### src/rtl/dft_mac_sequencer.sv
// Control sequencer for the MAC-mode DFT datapath: sample load handshake, RAM->cache copy,
// n/k MAC loops with an incremental twiddle index, accumulator gating and result write-back.
module dft_mac_sequencer #(
  parameter int ADDR_W   = 12,
  parameter int MAX_N    = 4096,
  parameter int PIPE_LAT = 2
) (
  input  logic              clk,
  input  logic              nrst,
  input  logic              start,
  input  logic [ADDR_W-1:0] samp_num,
  input  logic              data_loaded,
  output logic              load_nCompute,
  output logic [ADDR_W-1:0] ram_rd_adr,
  output logic              cache_wr,
  output logic [ADDR_W-1:0] cache_wr_adr,
  output logic [ADDR_W-1:0] cache_rd_adr,
  output logic [ADDR_W-1:0] tw_idx,
  output logic              acc_ce,
  output logic              acc_clr,
  output logic              res_wr,
  output logic [ADDR_W-1:0] res_adr,
  output logic              busy,
  output logic              calc_end,
  output logic              cfg_err
);

  localparam logic [2:0] S_IDLE    = 3'd0;
  localparam logic [2:0] S_LOAD    = 3'd1;
  localparam logic [2:0] S_COPY    = 3'd2;
  localparam logic [2:0] S_COMPUTE = 3'd3;
  localparam logic [2:0] S_DRAIN   = 3'd4;
  localparam logic [2:0] S_WRITE   = 3'd5;
  localparam logic [2:0] S_DONE    = 3'd6;

  localparam logic [ADDR_W:0]   MAX_N_W    = (ADDR_W+1)'(MAX_N);
  localparam logic [ADDR_W:0]   MIN_N_W    = (ADDR_W+1)'(2);
  localparam logic [ADDR_W:0]   DRAIN_LAST = (ADDR_W+1)'(PIPE_LAT);
  localparam logic [ADDR_W:0]   CNT_ONE    = (ADDR_W+1)'(1);
  localparam logic [ADDR_W-1:0] IDX_ONE    = ADDR_W'(1);

  logic [2:0]        state_q;
  logic [ADDR_W-1:0] len_q;
  logic [ADDR_W-1:0] n_q;
  logic [ADDR_W-1:0] k_q;
  logic [ADDR_W-1:0] tw_q;
  logic [ADDR_W:0]   cnt_q;
  logic              cache_wr_q;
  logic [ADDR_W-1:0] cache_wr_adr_q;
  logic              cfg_err_q;
  logic [PIPE_LAT:0] vld_q;
  logic [PIPE_LAT:0] first_q;

  logic              samp_ok;
  logic              issue;
  logic              last_n;
  logic              last_k;
  logic              copy_rd;
  logic [ADDR_W:0]   tw_sum;
  logic [ADDR_W:0]   tw_wrap;
  logic [ADDR_W-1:0] tw_next;

  assign samp_ok = ({1'b0, samp_num} >= MIN_N_W) && ({1'b0, samp_num} <= MAX_N_W);
  assign issue   = (state_q == S_COMPUTE);
  assign last_n  = (n_q == len_q - IDX_ONE);
  assign last_k  = (k_q == len_q - IDX_ONE);
  assign copy_rd = (state_q == S_COPY) && (cnt_q < {1'b0, len_q});

  // (n*k) mod N tracked by repeated addition; tw and k are both < N so one subtract suffices
  always_comb begin
    tw_sum  = {1'b0, tw_q} + {1'b0, k_q};
    tw_wrap = tw_sum;
    if (tw_sum >= {1'b0, len_q}) tw_wrap = tw_sum - {1'b0, len_q};
    tw_next = tw_wrap[ADDR_W-1:0];
  end

  always_ff @(posedge clk or negedge nrst) begin
    if (!nrst) begin
      state_q        <= S_IDLE;
      len_q          <= '0;
      n_q            <= '0;
      k_q            <= '0;
      tw_q           <= '0;
      cnt_q          <= '0;
      cache_wr_q     <= 1'b0;
      cache_wr_adr_q <= '0;
      cfg_err_q      <= 1'b0;
      vld_q          <= '0;
      first_q        <= '0;
    end else begin
      cfg_err_q      <= 1'b0;
      cache_wr_q     <= 1'b0;
      cache_wr_adr_q <= '0;

      // issue tracker: each COMPUTE cycle reaches the accumulator PIPE_LAT+1 cycles later
      for (int i = PIPE_LAT; i > 0; i--) begin
        vld_q[i]   <= vld_q[i-1];
        first_q[i] <= first_q[i-1];
      end
      vld_q[0]   <= issue;
      first_q[0] <= issue && (n_q == '0);

      case (state_q)
        S_IDLE: begin
          if (start) begin
            if (samp_ok) begin
              len_q   <= samp_num;
              state_q <= S_LOAD;
            end else begin
              cfg_err_q <= 1'b1;
            end
          end
        end
        S_LOAD: begin
          if (data_loaded) begin
            cnt_q   <= '0;
            state_q <= S_COPY;
          end
        end
        S_COPY: begin
          // RAM read latency of one cycle: the write trails the read address
          if (copy_rd) begin
            cache_wr_q     <= 1'b1;
            cache_wr_adr_q <= cnt_q[ADDR_W-1:0];
            cnt_q          <= cnt_q + CNT_ONE;
          end else begin
            n_q     <= '0;
            k_q     <= '0;
            tw_q    <= '0;
            cnt_q   <= '0;
            state_q <= S_COMPUTE;
          end
        end
        S_COMPUTE: begin
          if (last_n) begin
            cnt_q   <= '0;
            state_q <= S_DRAIN;
          end else begin
            n_q  <= n_q + IDX_ONE;
            tw_q <= tw_next;
          end
        end
        S_DRAIN: begin
          if (cnt_q == DRAIN_LAST) state_q <= S_WRITE;
          else                     cnt_q   <= cnt_q + CNT_ONE;
        end
        S_WRITE: begin
          if (last_k) begin
            state_q <= S_DONE;
          end else begin
            k_q     <= k_q + IDX_ONE;
            n_q     <= '0;
            tw_q    <= '0;
            state_q <= S_COMPUTE;
          end
        end
        S_DONE:  state_q <= S_IDLE;
        default: state_q <= S_IDLE;
      endcase
    end
  end

  assign busy          = (state_q != S_IDLE);
  assign load_nCompute = (state_q == S_IDLE) || (state_q == S_LOAD) || (state_q == S_COPY);
  assign ram_rd_adr    = copy_rd ? cnt_q[ADDR_W-1:0] : '0;
  assign cache_wr      = cache_wr_q;
  assign cache_wr_adr  = cache_wr_adr_q;
  assign cache_rd_adr  = issue ? n_q : '0;
  assign tw_idx        = issue ? tw_q : '0;
  assign acc_ce        = vld_q[PIPE_LAT];
  assign acc_clr       = vld_q[PIPE_LAT] & first_q[PIPE_LAT];
  assign res_wr        = (state_q == S_WRITE);
  assign res_adr       = res_wr ? k_q : '0;
  assign calc_end      = (state_q == S_DONE);
  assign cfg_err       = cfg_err_q;

endmodule

### config.mk
export PLATFORM = ihp-sg13g2
export DESIGN_NAME = dft_mac_sequencer
export DESIGN_NICKNAME = d
export VERILOG_FILES = /design/src/rtl/dft_mac_sequencer.sv
export SDC_FILE = /design/constraint.sdc
export NUM_CORES = 1
export LEC_CHECK = 0
export CAP_MARGIN = 25
export CORE_ASPECT_RATIO = 0.5
export CORE_MARGIN = 25
export CORE_UTILIZATION = 45
export CTS_CLUSTER_SIZE = 6
export DETAILED_ROUTE_END_ITERATION = 6
export DONT_BUFFER_PORTS = 1
export MAX_ROUTING_LAYER = Metal4
export SYNTH_ARGS = -nofsm -noshare
export SYNTH_HDL_FRONTEND = slang
export SYNTH_SLANG_ARGS = --single-unit
### constraint.sdc
create_clock -name clk -period 2.9 [get_ports clk]
set_input_delay 0.29 -clock clk [delete_from_list [all_inputs] [get_ports clk]]
set_output_delay 0.29 -clock clk [all_outputs]
set_load 0.005 [all_outputs]
==> results of run 1 <==
==> metrics by stage <==
stage,instance area [sq um],util
after floorplan,11700,-
after global placement,11200,0.449
after detailed placement,11200,0.449
after CTS,12000,0.482
after global routing,12100,0.486
final,12100,0.486
==> registers in the layout (all words and copies together), names as in the netlist <==
register / count
tw_q: 12
cache_wr: 1
cfg_err: 1
state_q: 3
first_q: 3
n_q: 12
cache_wr_adr: 12
len_q: 12
k_q: 12
cnt_q: 13
vld_q: 3
==> worst max-delay path: cells and delay by family, from the launching register on <==
kind	cells	cell delay, ns
xor gates and xnor gates	2	0.36
DFF	1	0.24
AOI/OAI and AO/OA	7	0.87
buffers and inverters	3	0.37
and+or+nand+nor	5	0.76
==> worst paths after layout <==
kind,end,slack (ns),from,depth (start not counted)
max reg2reg,tw_q[5]$_DFFE_PN0P_,0.16,k_q[2]$_DFFE_PN0P_,17
max in group asynchronous,tw_q[6]$_DFFE_PN0P_,2.73,nrst,0
min,len_q[7]$_DFFE_PN0P_,0.09,samp_num[7],2
max,tw_q[5]$_DFFE_PN0P_,0.16,k_q[2]$_DFFE_PN0P_,17
min in group asynchronous,cache_wr$_DFF_PN0_,0.10,nrst,0
min reg2reg,first_q[2]$_DFF_PN0_,0.19,first_q[1]$_DFF_PN0_,0
==> layer usage <==
layer / wire, um / vias to the layer above / track usage
Metal1: - / 2891 / -
Metal2: 13100 / 2647 / 0.187
Metal3: 12100 / 177 / 0.128
Metal4: 920 / 0 / 0.000483
Metal5: 0 / - / -
==> cells by family after synthesis <==
kind of cell / count (synthesis) / synth area share
xor+xnor: 92 / 0.114
compound gates: 147 / 0.131
buf+inv: 125 / 0.0916
simple gates: 391 / 0.305
mux: 5 / 0.00775
flops: 84 / 0.351
==> cells in the final DEF (no fill, tap or decap), types with 2 or more instances in the layout <==
cell	n
sg13g2_xnor2_1	65
sg13g2_mux2_1	5
sg13g2_a221oi_1	20
sg13g2_nand2_2	2
sg13g2_nand2_1	58
sg13g2_a21oi_1	34
sg13g2_nor2b_1	19
sg13g2_nor4_1	9
sg13g2_nor3_2	3
sg13g2_a21o_1	14
sg13g2_nor2_1	71
sg13g2_nor2_2	3
sg13g2_or2_1	15
sg13g2_buf_16	16
sg13g2_a21oi_2	3
sg13g2_a22oi_1	11
sg13g2_dfrbpq_1	84
sg13g2_buf_2	2
sg13g2_inv_1	46
sg13g2_buf_1	61
sg13g2_nand3_1	40
sg13g2_o21ai_1	65
sg13g2_xor2_1	27
sg13g2_and4_1	10
sg13g2_nand2b_1	10
sg13g2_nand3b_1	11
sg13g2_and3_1	9
sg13g2_nand4_1	17
sg13g2_or3_1	6
sg13g2_and2_1	71
sg13g2_nor3_1	33
==> power by group <==
part / total, W / switching (W) / internal [W]
clock: 0.00125 / 0.000412 / 0.000838
combinational: 0.000000859 / 0.000000388 / 0.000000381
sequential: 0.00152 / 0 / 0.00152
total: 0.00277 / 0.000412 / 0.00235
==> cell type report <==
type,count,area [sq um]
clock buffers,17,749
clock inverters,12,65.3
fillers,1474,12800
inverters,34,185
multi-input cells,635,6520
flip-flops and latches,84,4120
repair buffers,64,475
==> timing repair <==
item | 4_1_cts | 5_1_grt
resized for setup | 0 | 1
endpoints found under the setup margin | 0 | 19
endpoints found under the hold margin | 0 | 0
setup buffers | 0 | 12
==> results.cfg, run 1 <==
[worst_setup_path]
critical-path-max-stage-delay_ns = 0.26
worst-endpoint-arrival_ns = 2.90
timing.critical_path.from_type = flip-flop
cp.required_ns = 3.07
crit_path_frequent_cell = sg13g2_o21ai_1
crit_path_top_delay_cell = sg13g2_a221oi_1
worst-path-max-fanout = 8
critPathCaptureType = flip-flop
path_cells = a21o_1 > a221oi_1 > nor2_2 > xnor2_1 > a221oi_1 > o21ai_1 > nand4_1 > buf_4 > a21oi_2 > nand4_1 > buf_1 > nand3_1 > o21ai_1 > buf_2 > nor3_1 > xor2_1 > o21ai_1
timing_worst_setup_path_type = flip-flop to flip-flop

[floorplan]
io_pins = 84
core-area_sq_mm = 0.0249
floorplan.tapcells = 0
die_height_um = 164
die-width_um = 278
placement_rows = 29
dieArea_sq_mm = 0.0456
start_util = 0.469

[power_and_ir_drop]
ir_drop_uv = 6370
leakage_nw = 862
totalPowerFinal_w = 0.00277
power.density_cell_area_mw_per_mm2 = 229

[routing]
antenna_left = 0
drcViolationCount = 0
num_vias = 5715
routed_wire_length_per_instance_um = 30.9
routed_via_density = 6.76
first_iter_violations = 431
total_wirelength_mm = 26.1
first_pass_iters = 4

[global_route]
overflow = 0
pin_count_of_the_biggest_net_entering_global_routing = 85
first_global_vias = 5712
initial_antenna_violation_count = 0
first_pass_grt_wire_length_mm = 40.8
grt.total_usage = 0.107

[placement]
portBuffers = 0
detailed_place_hpwl_mm = 20.1
place_worst_setup_slack_ns = 0.159
placedCellCount = 805
replace_congestion = 0.630

[clocking]
cts-root-buf = sg13g2_buf_8
clk_latency_ns = 0.30
cts-hold-fix-buffers = 0
tritoncts.num_buffers = 17
ctsLongestPathBuffers = 2
clock_sink_count = 84
tritoncts = done
htree_levels = 4
clk_pin_slew_ns = 0.03

[logic_synthesis]
syn_avg_cell_area_sq_um = 13.9
ys_ff_latch = 84
synth_top_cells_by_count = sg13g2_dfrbpq_1 (84), sg13g2_and2_1 (71), sg13g2_nor2_1 (71), sg13g2_o21ai_1 (65), sg13g2_xnor2_1 (65)
synth_cell_types = 37
post_synth_main_area_contributors = sg13g2_dfrbpq_1 (35%), sg13g2_xnor2_1 (8.1%), sg13g2_and2_1 (5.5%)
synth_top_area_share = 0.351
synth_area_leader_cell = sg13g2_dfrbpq_1
postSynthNetCount = 860
synthFlopType = sg13g2_dfrbpq_1
yosys.cell_count.top_type = sg13g2_dfrbpq_1
yosysSeqAreaShare = 0.351
synth.cell_area_sq_mm = 0.0117
synth_warnings = 1
synthesis.instances = 844

[timing]
setup_total_negative_slack_ns = 0
timing.slew.headroom = 0.863
hold_viol_final = 0
min_period_over_period = 0.943
max_freq_mhz = 366
setup_slack_of_the_critical_path_after_layout_ns = 0.164
max_fanout_violation_count = 1
worstMarginPinSlew_ns = 0.344
timing.final.max_slew_violations = 0
clock_skew_ns = 0.00867
finalWorstPathRequiredPeriod_ns = 2.74
minimum_hold_slack_ns = 0.0892
timing.final.setup_violations = 0

[cells_and_area]
final_stage_net_count = 852
post_route_cells_drive_above_1_share = 0.0402
stdcell_count = 846
syn2layout_area_growth_pct = 3.44
n_antenna_cell = 0

[job]
max_cap_violations = 0

[worst_hold_path]
hold_path.class = primary input to flip-flop

[run_status]
violations_in_the_final_reports = fanout limit
run_status = finished with violations
Power figures use the tool's default switching activity.
==> run 2, diff against run 1 <==
CORE_UTILIZATION = 35   (was 45)
GPL_TIMING_DRIVEN = 0   (was unset)
==> run 2 against run 1 <==
  * The run still ends with fanout limit unresolved
  * Design area rose by 7.8%
  * Hold slack improved by 0.0024 ns
  * First-iteration DRC count rose by 22%
  * Sequential cell count did not move
==> results.cfg, run 2 (synthesis results as in run 1) <==
[timing]
setup_total_negative_slack_ns = 0
hold_viol_final = 0
setup_slack_of_the_critical_path_after_layout_ns = 0.0646
timing.slew.headroom = 0.837
max_freq_mhz = 353
clock_skew_ns = 0.00767
min_period_over_period = 0.978
finalWorstPathRequiredPeriod_ns = 2.84
setup_repair_after_global_routing_missed_its_margin = true
max_fanout_violation_count = 1
timing.final.setup_violations = 0
worstMarginPinSlew_ns = 0.410
timing.final.max_slew_violations = 0

[floorplan]
die_height_um = 179
start_util = 0.364
placement_rows = 33
die-width_um = 309
dieArea_sq_mm = 0.0554
io_pins = 84
core-area_sq_mm = 0.0322
floorplan.tapcells = 0

[routing]
wl_metal4_mm = 1.63
antenna_left = 0
total_wirelength_mm = 29.2
routed_wire_length_per_instance_um = 31.3
drcViolationCount = 0
num_vias = 6232
first_pass_iters = 5
routed-wl-metal3_mm = 12.3
routed_via_density = 6.68
drt-metal2-wl_mm = 15.3
first_iter_violations = 526

[power_and_ir_drop]
p_int_w = 0.00235
net-switching-power_w = 0.000428
comb_power_share = 0
power.density_cell_area_mw_per_mm2 = 213
leakage_nw = 1260
power.share.switching = 0.154
clock_power_share = 0.455
ir_drop_uv = 6190
pwr-share-seq = 0.545

[worst_hold_path]
worst_hold_startpoint = samp_num[4]
hold_path.class = primary input to flip-flop

[cells_and_area]
largest_register_ffs = 13
layout_commonest_cell = sg13g2_buf_1
final_stage_net_count = 939
syn2layout_area_growth_pct = 11.5
post_route_cells_drive_above_1_share = 0.0965
n_antenna_cell = 0
mostFrequentLayoutCells = sg13g2_buf_1 (103), sg13g2_dfrbpq_1 (82), sg13g2_and2_1 (71), sg13g2_nor2_1 (68)
max_flop_register = cnt_q
utilization = 0.406

[job]
max_cap_violations = 0

[clocking]
ctsLongestPathBuffers = 2
tritoncts.num_buffers = 17
cts-hold-fix-buffers = 0
clk_pin_slew_ns = 0.03
htree_levels = 4
cts-root-buf = sg13g2_buf_8
clock_sink_count = 84
tritoncts = done
clk_latency_ns = 0.30

[global_route]
pin_count_of_the_biggest_net_entering_global_routing = 85
first_global_vias = 6030
first_pass_grt_wire_length_mm = 43.6
overflow = 0
grt.total_usage = 0.0956
initial_antenna_violation_count = 0

[worst_setup_path]
timing.critical_path.from_type = flip-flop
timing.rr.start = k_q[0]$_DFFE_PN0P_
cp.required_ns = 3.08
worst-path-max-fanout = 8
critPathCaptureType = flip-flop
worst-endpoint-arrival_ns = 3.01
timing_worst_setup_path_type = flip-flop to flip-flop
crit_start = k_q[0]$_DFFE_PN0P_

[placement]
detailed_place_hpwl_mm = 22.3
place_worst_setup_slack_ns = -0.316
portBuffers = 0
replace_congestion = 0.569

[run_status]
run_status = finished with violations
violations_in_the_final_reports = fanout limit
[run 2: critical path: stages (launching register included)]
cell	delay [ns]
sg13g2_dfrbpq_2	0.18
sg13g2_buf_8	0.07
sg13g2_buf_8	0.08
sg13g2_a22oi_1	0.10
sg13g2_o21ai_1	0.14
sg13g2_buf_1	0.10
sg13g2_buf_1	0.07
sg13g2_and3_1	0.11
sg13g2_nor3_1	0.23
sg13g2_nor3_1	0.09
sg13g2_o21ai_1	0.11
sg13g2_nand4_1	0.13
sg13g2_buf_4	0.12
sg13g2_a21oi_2	0.09
sg13g2_nand4_1	0.19
sg13g2_and3_1	0.14
sg13g2_buf_8	0.09
sg13g2_a221oi_1	0.25
sg13g2_xor2_1	0.19
sg13g2_a21o_1	0.13
sg13g2_mux2_1	0.10
[run 2: path summary, 6_finish.rpt]
| kind | endpoint | slack [ns] | cells after the start |
|---|---|---|---|
| setup / recovery | tw_q[6]$_DFFE_PN0P_ | 0.06 | 20 |
| hold / removal | len_q[4]$_DFFE_PN0P_ | 0.09 | 2 |
| setup reg to reg | tw_q[6]$_DFFE_PN0P_ | 0.06 | 20 |
| hold reg to reg | vld_q[1]$_DFF_PN0_ | 0.19 | 0 |
| max in group asynchronous | cnt_q[12]$_DFFE_PN0P_ | 2.72 | 0 |
| min in group asynchronous | cache_wr_adr[4]$_DFF_PN0_ | 0.10 | 0 |
[run 2: cell type report]
type                    instances  area [sq um]
inverters                      34           187
clock buffers                  17           749
flip-flops and latches         84          4120
multi-input cells             635          6560
fillers                      2032         19100
clock inverters                12          65.3
plain buffers                  89           853
repair buffers                 62           524
[run 2: power by group through the flow]
stage          sequential, W  clock (W)  combinational [W]
6_report             0.00152    0.00127        0.000000955
5_1_grt              0.00152    0.00132         0.00000115
3_3_place_gp         0.00153          0        0.000000947
2_1_floorplan        0.00153          0        0.000000763
4_1_cts              0.00152    0.00128        0.000000945
3_5_place_dp         0.00153          0        0.000000943
[run 2: repair_timing]
item | in CTS | in global routing
pin swaps | 10 | 22
setup buffers | 8 | 16
resized for setup | 7 | 26
setup endpoints to repair | 29 | 39
[run 2: per-stage QoR]
stage	total power [W]	area [sq um]	hold slack [ns]	std cells
6_report	0.00278	13100	0.0917	933
5_1_grt	0.00284	13100	0.0700	933
4_1_cts	0.00279	12900	0.0686	918
3_5_place_dp	0.00153	12000	0.184	881
3_3_place_gp	0.00153	11700	0.184	844
2_1_floorplan	0.00153	11700	0.184	844
[run 2: per-layer routing]
metal / share of wire / vias up / track usage
Metal2: 0.52 / 2897 / 0.179
Metal3: 0.42 / 265 / 0.105
Metal5: 0 / - / -
Metal4: 0.056 / 0 / 0.000716
Metal1: - / 3070 / -
==> run 3, diff against run 2 <==
--- a/config.mk
+++ b/config.mk
@@ -10,3 +10,3 @@
 export CORE_MARGIN = 25
-export CORE_UTILIZATION = 35
+export CORE_UTILIZATION = 55
 export CTS_CLUSTER_SIZE = 6
@@ -15,3 +15,5 @@
 export GPL_TIMING_DRIVEN = 0
+export HOLD_SLACK_MARGIN = 0.02
 export MAX_ROUTING_LAYER = Metal4
+export PLACE_DENSITY = 0.72
 export SYNTH_ARGS = -nofsm -noshare
==> constraint.sdc (replaced) <==
create_clock -name clk -period 2.9 [get_ports clk]
set_input_delay 0.435 -clock clk [delete_from_list [all_inputs] [get_ports clk]]
set_output_delay 0.435 -clock clk [all_outputs]
set_load 0.005 [all_outputs]
==> run 3 against run 2 <==
  * The flow still finishes with violations (fanout limit)
  * Sequential cell count unchanged
  * Sequential share of layout area grew 0.21 points
  * Global-route usage grew 3.2 points
  * Setup slack better by 0.023 ns
  * Power decreased by 0.18%
  * Non-clock buffer count down 12
  * Count of clock-buffer cells in the layout unchanged
  * Via count decreased by 4.1%
  * Critical endpoint is now tw_q[5]$_DFFE_PN0P_
  * Largest cell class unchanged
  * Highest routed layer unchanged
==> results.cfg, run 3 (synthesis results as in run 1) <==
[global_route]
gr-usage-metal4 = 0.000221
initial_antenna_violation_count = 0
first_global_vias = 5737
overflow = 0
grt_most_used_layer = Metal2
pin_count_of_the_biggest_net_entering_global_routing = 85
grt.total_usage = 0.128
routing_usage_on_metal2 = 0.213
gr-usage-metal3 = 0.161
first_pass_grt_wire_length_mm = 41.7

[clocking]
tritoncts.num_buffers = 17
clk_latency_ns = 0.30
htree_levels = 4
cts-root-buf = sg13g2_buf_8
clk_pin_slew_ns = 0.03
tritoncts = done
cts-hold-fix-buffers = 0
clock_sink_count = 84
ctsLongestPathBuffers = 2

[timing]
finalWorstPathRequiredPeriod_ns = 2.81
min_period_over_period = 0.970
hold_viol_final = 0
setup_total_negative_slack_ns = 0
timing.final.max_slew_violations = 0
max_freq_mhz = 356
timing.slew.headroom = 0.873
max_fanout_violation_count = 1
timing.final.setup_violations = 0
minimum_hold_slack_ns = 0.192
worstMarginPinSlew_ns = 0.318
clock_skew_ns = 0.00525

[placement]
replace_congestion = 0.647
portBuffers = 0
detailed_place_hpwl_mm = 21.0

[worst_setup_path]
cp.required_ns = 3.08
critPathBufInv = 6
ff2ff_path_depth = 20
crit_path_frequent_cell = sg13g2_o21ai_1
critical-path-max-stage-delay_ns = 0.22
crit_family = compound AO/OA/AOI/OAI gates
cp-endpoint = tw_q[5]$_DFFE_PN0P_
worst_r2r_endpoint = tw_q[5]$_DFFE_PN0P_
worst-path-max-fanout = 8
worst-endpoint-arrival_ns = 2.99
worstSetupPathDepth = 20
timing_worst_setup_path_type = flip-flop to flip-flop
crit_path_top_delay_cell = sg13g2_dfrbpq_1
r2r_slack_ns = 0.09
path_cells = buf_16 > buf_2 > a22oi_1 > o21ai_1 > a221oi_1 > o21ai_1 > buf_2 > a221oi_1 > o21ai_1 > nand4_1 > buf_4 > a21oi_2 > nand4_1 > buf_1 > nand3_1 > o21ai_1 > buf_2 > nor3_1 > xor2_1 > o21ai_1
critPathCaptureType = flip-flop
timing.rr.start = k_q[1]$_DFFE_PN0P_
crit_start = k_q[1]$_DFFE_PN0P_
timing.critical_path.from_type = flip-flop

[routing]
routed_wire_length_per_instance_um = 29.9
drcViolationCount = 0
num_vias = 5979
first_iter_violations = 402
routed_via_density = 6.49
antenna_left = 0
total_wirelength_mm = 27.5
first_pass_iters = 4

[run_status]
run_status = finished with violations
violations_in_the_final_reports = fanout limit

[cells_and_area]
layout.area.seq_sq_mm = 0.00412
syn2layout_area_growth_pct = 10.7
n_antenna_cell = 0
final_stage_net_count = 927
largest_register_ffs = 13
utilization = 0.642
max_flop_register = cnt_q
area_occupied_by_multi_input_gates_sq_mm = 0.00655
mostFrequentLayoutCells = sg13g2_buf_1 (92), sg13g2_dfrbpq_1 (84), sg13g2_and2_1 (71), sg13g2_nor2_1 (70)
filler_cell_count = 1086
layout_commonest_cell = sg13g2_buf_1
post_route_cells_drive_above_1_share = 0.0923

[worst_hold_path]
hold_path.class = flip-flop to flip-flop

[power_and_ir_drop]
p_int_w = 0.00235
comb_power_share = 0
clock_power_share = 0.454
power.share.switching = 0.152
net-switching-power_w = 0.000423
leakage_nw = 522
pwr-share-seq = 0.546
power.density_cell_area_mw_per_mm2 = 214
ir_drop_uv = 4910

[job]
max_cap_violations = 0

[floorplan]
io_pins = 84
die-width_um = 256
start_util = 0.580
placement_rows = 26
core-area_sq_mm = 0.0202
die_height_um = 153
dieArea_sq_mm = 0.0393
floorplan.tapcells = 0
[run 3: worst min path at each step]
stage / from / end / slack [ns] / cells after the start
after CTS: first_q[1]$_DFF_PN0_ / first_q[2]$_DFF_PN0_ / 0.19 / 0
final: first_q[1]$_DFF_PN0_ / first_q[2]$_DFF_PN0_ / 0.19 / 0
after floorplan: first_q[0]$_DFF_PN0_ / first_q[1]$_DFF_PN0_ / 0.18 / 0
after global routing: vld_q[1]$_DFF_PN0_ / vld_q[2]$_DFF_PN0_ / 0.20 / 0
after detailed placement: first_q[1]$_DFF_PN0_ / first_q[2]$_DFF_PN0_ / 0.18 / 0
after global placement: vld_q[0]$_DFF_PN0_ / vld_q[1]$_DFF_PN0_ / 0.18 / 0
[run 3: metal layers]
layer / up-vias / wire (um) / part of all wire
Metal5: - / 0 / 0
Metal4: 0 / 1000 / 0.036
Metal3: 195 / 13500 / 0.49
Metal2: 2745 / 13100 / 0.47
Metal1: 3039 / - / -
[run 3: layout make-up]
class | instances | share of cell area
multi-input cells | 635 | 0.505
flip-flops and latches | 84 | 0.318
plain buffers | 90 | 0.0680
clock buffers | 17 | 0.0578
repair buffers | 49 | 0.0318
inverters | 34 | 0.0144
clock inverters | 12 | 0.00504
[run 3: metrics by stage]
stage                     cells  instance area (sq um)  worst slack, ns  total power [W]
after floorplan             844                  11700            0.598          0.00153
after global placement      844                  11700          -0.0581          0.00153
after detailed placement    881                  12000           -0.363          0.00153
after CTS                   912                  12800          0.00990          0.00279
after global routing        921                  13000          -0.0467          0.00284
final                       921                  13000           0.0881          0.00278
[run 3: what timing repair did]
action                                  4_1_cts  5_1_grt
pin swaps                                     3       13
resized for setup                             8       13
cloned                                        0        0
setup buffers                                 3        8
endpoints found under the setup margin       20       41
[run 3: power groups by stage]
stage          combinational (W)  sequential, W  clock (W)
2_1_floorplan        0.000000763        0.00153          0
3_3_place_gp         0.000000851        0.00153          0
3_5_place_dp         0.000000849        0.00153          0
4_1_cts              0.000000853        0.00152    0.00128
5_1_grt              0.000000974        0.00152    0.00132
6_report             0.000000875        0.00152    0.00126
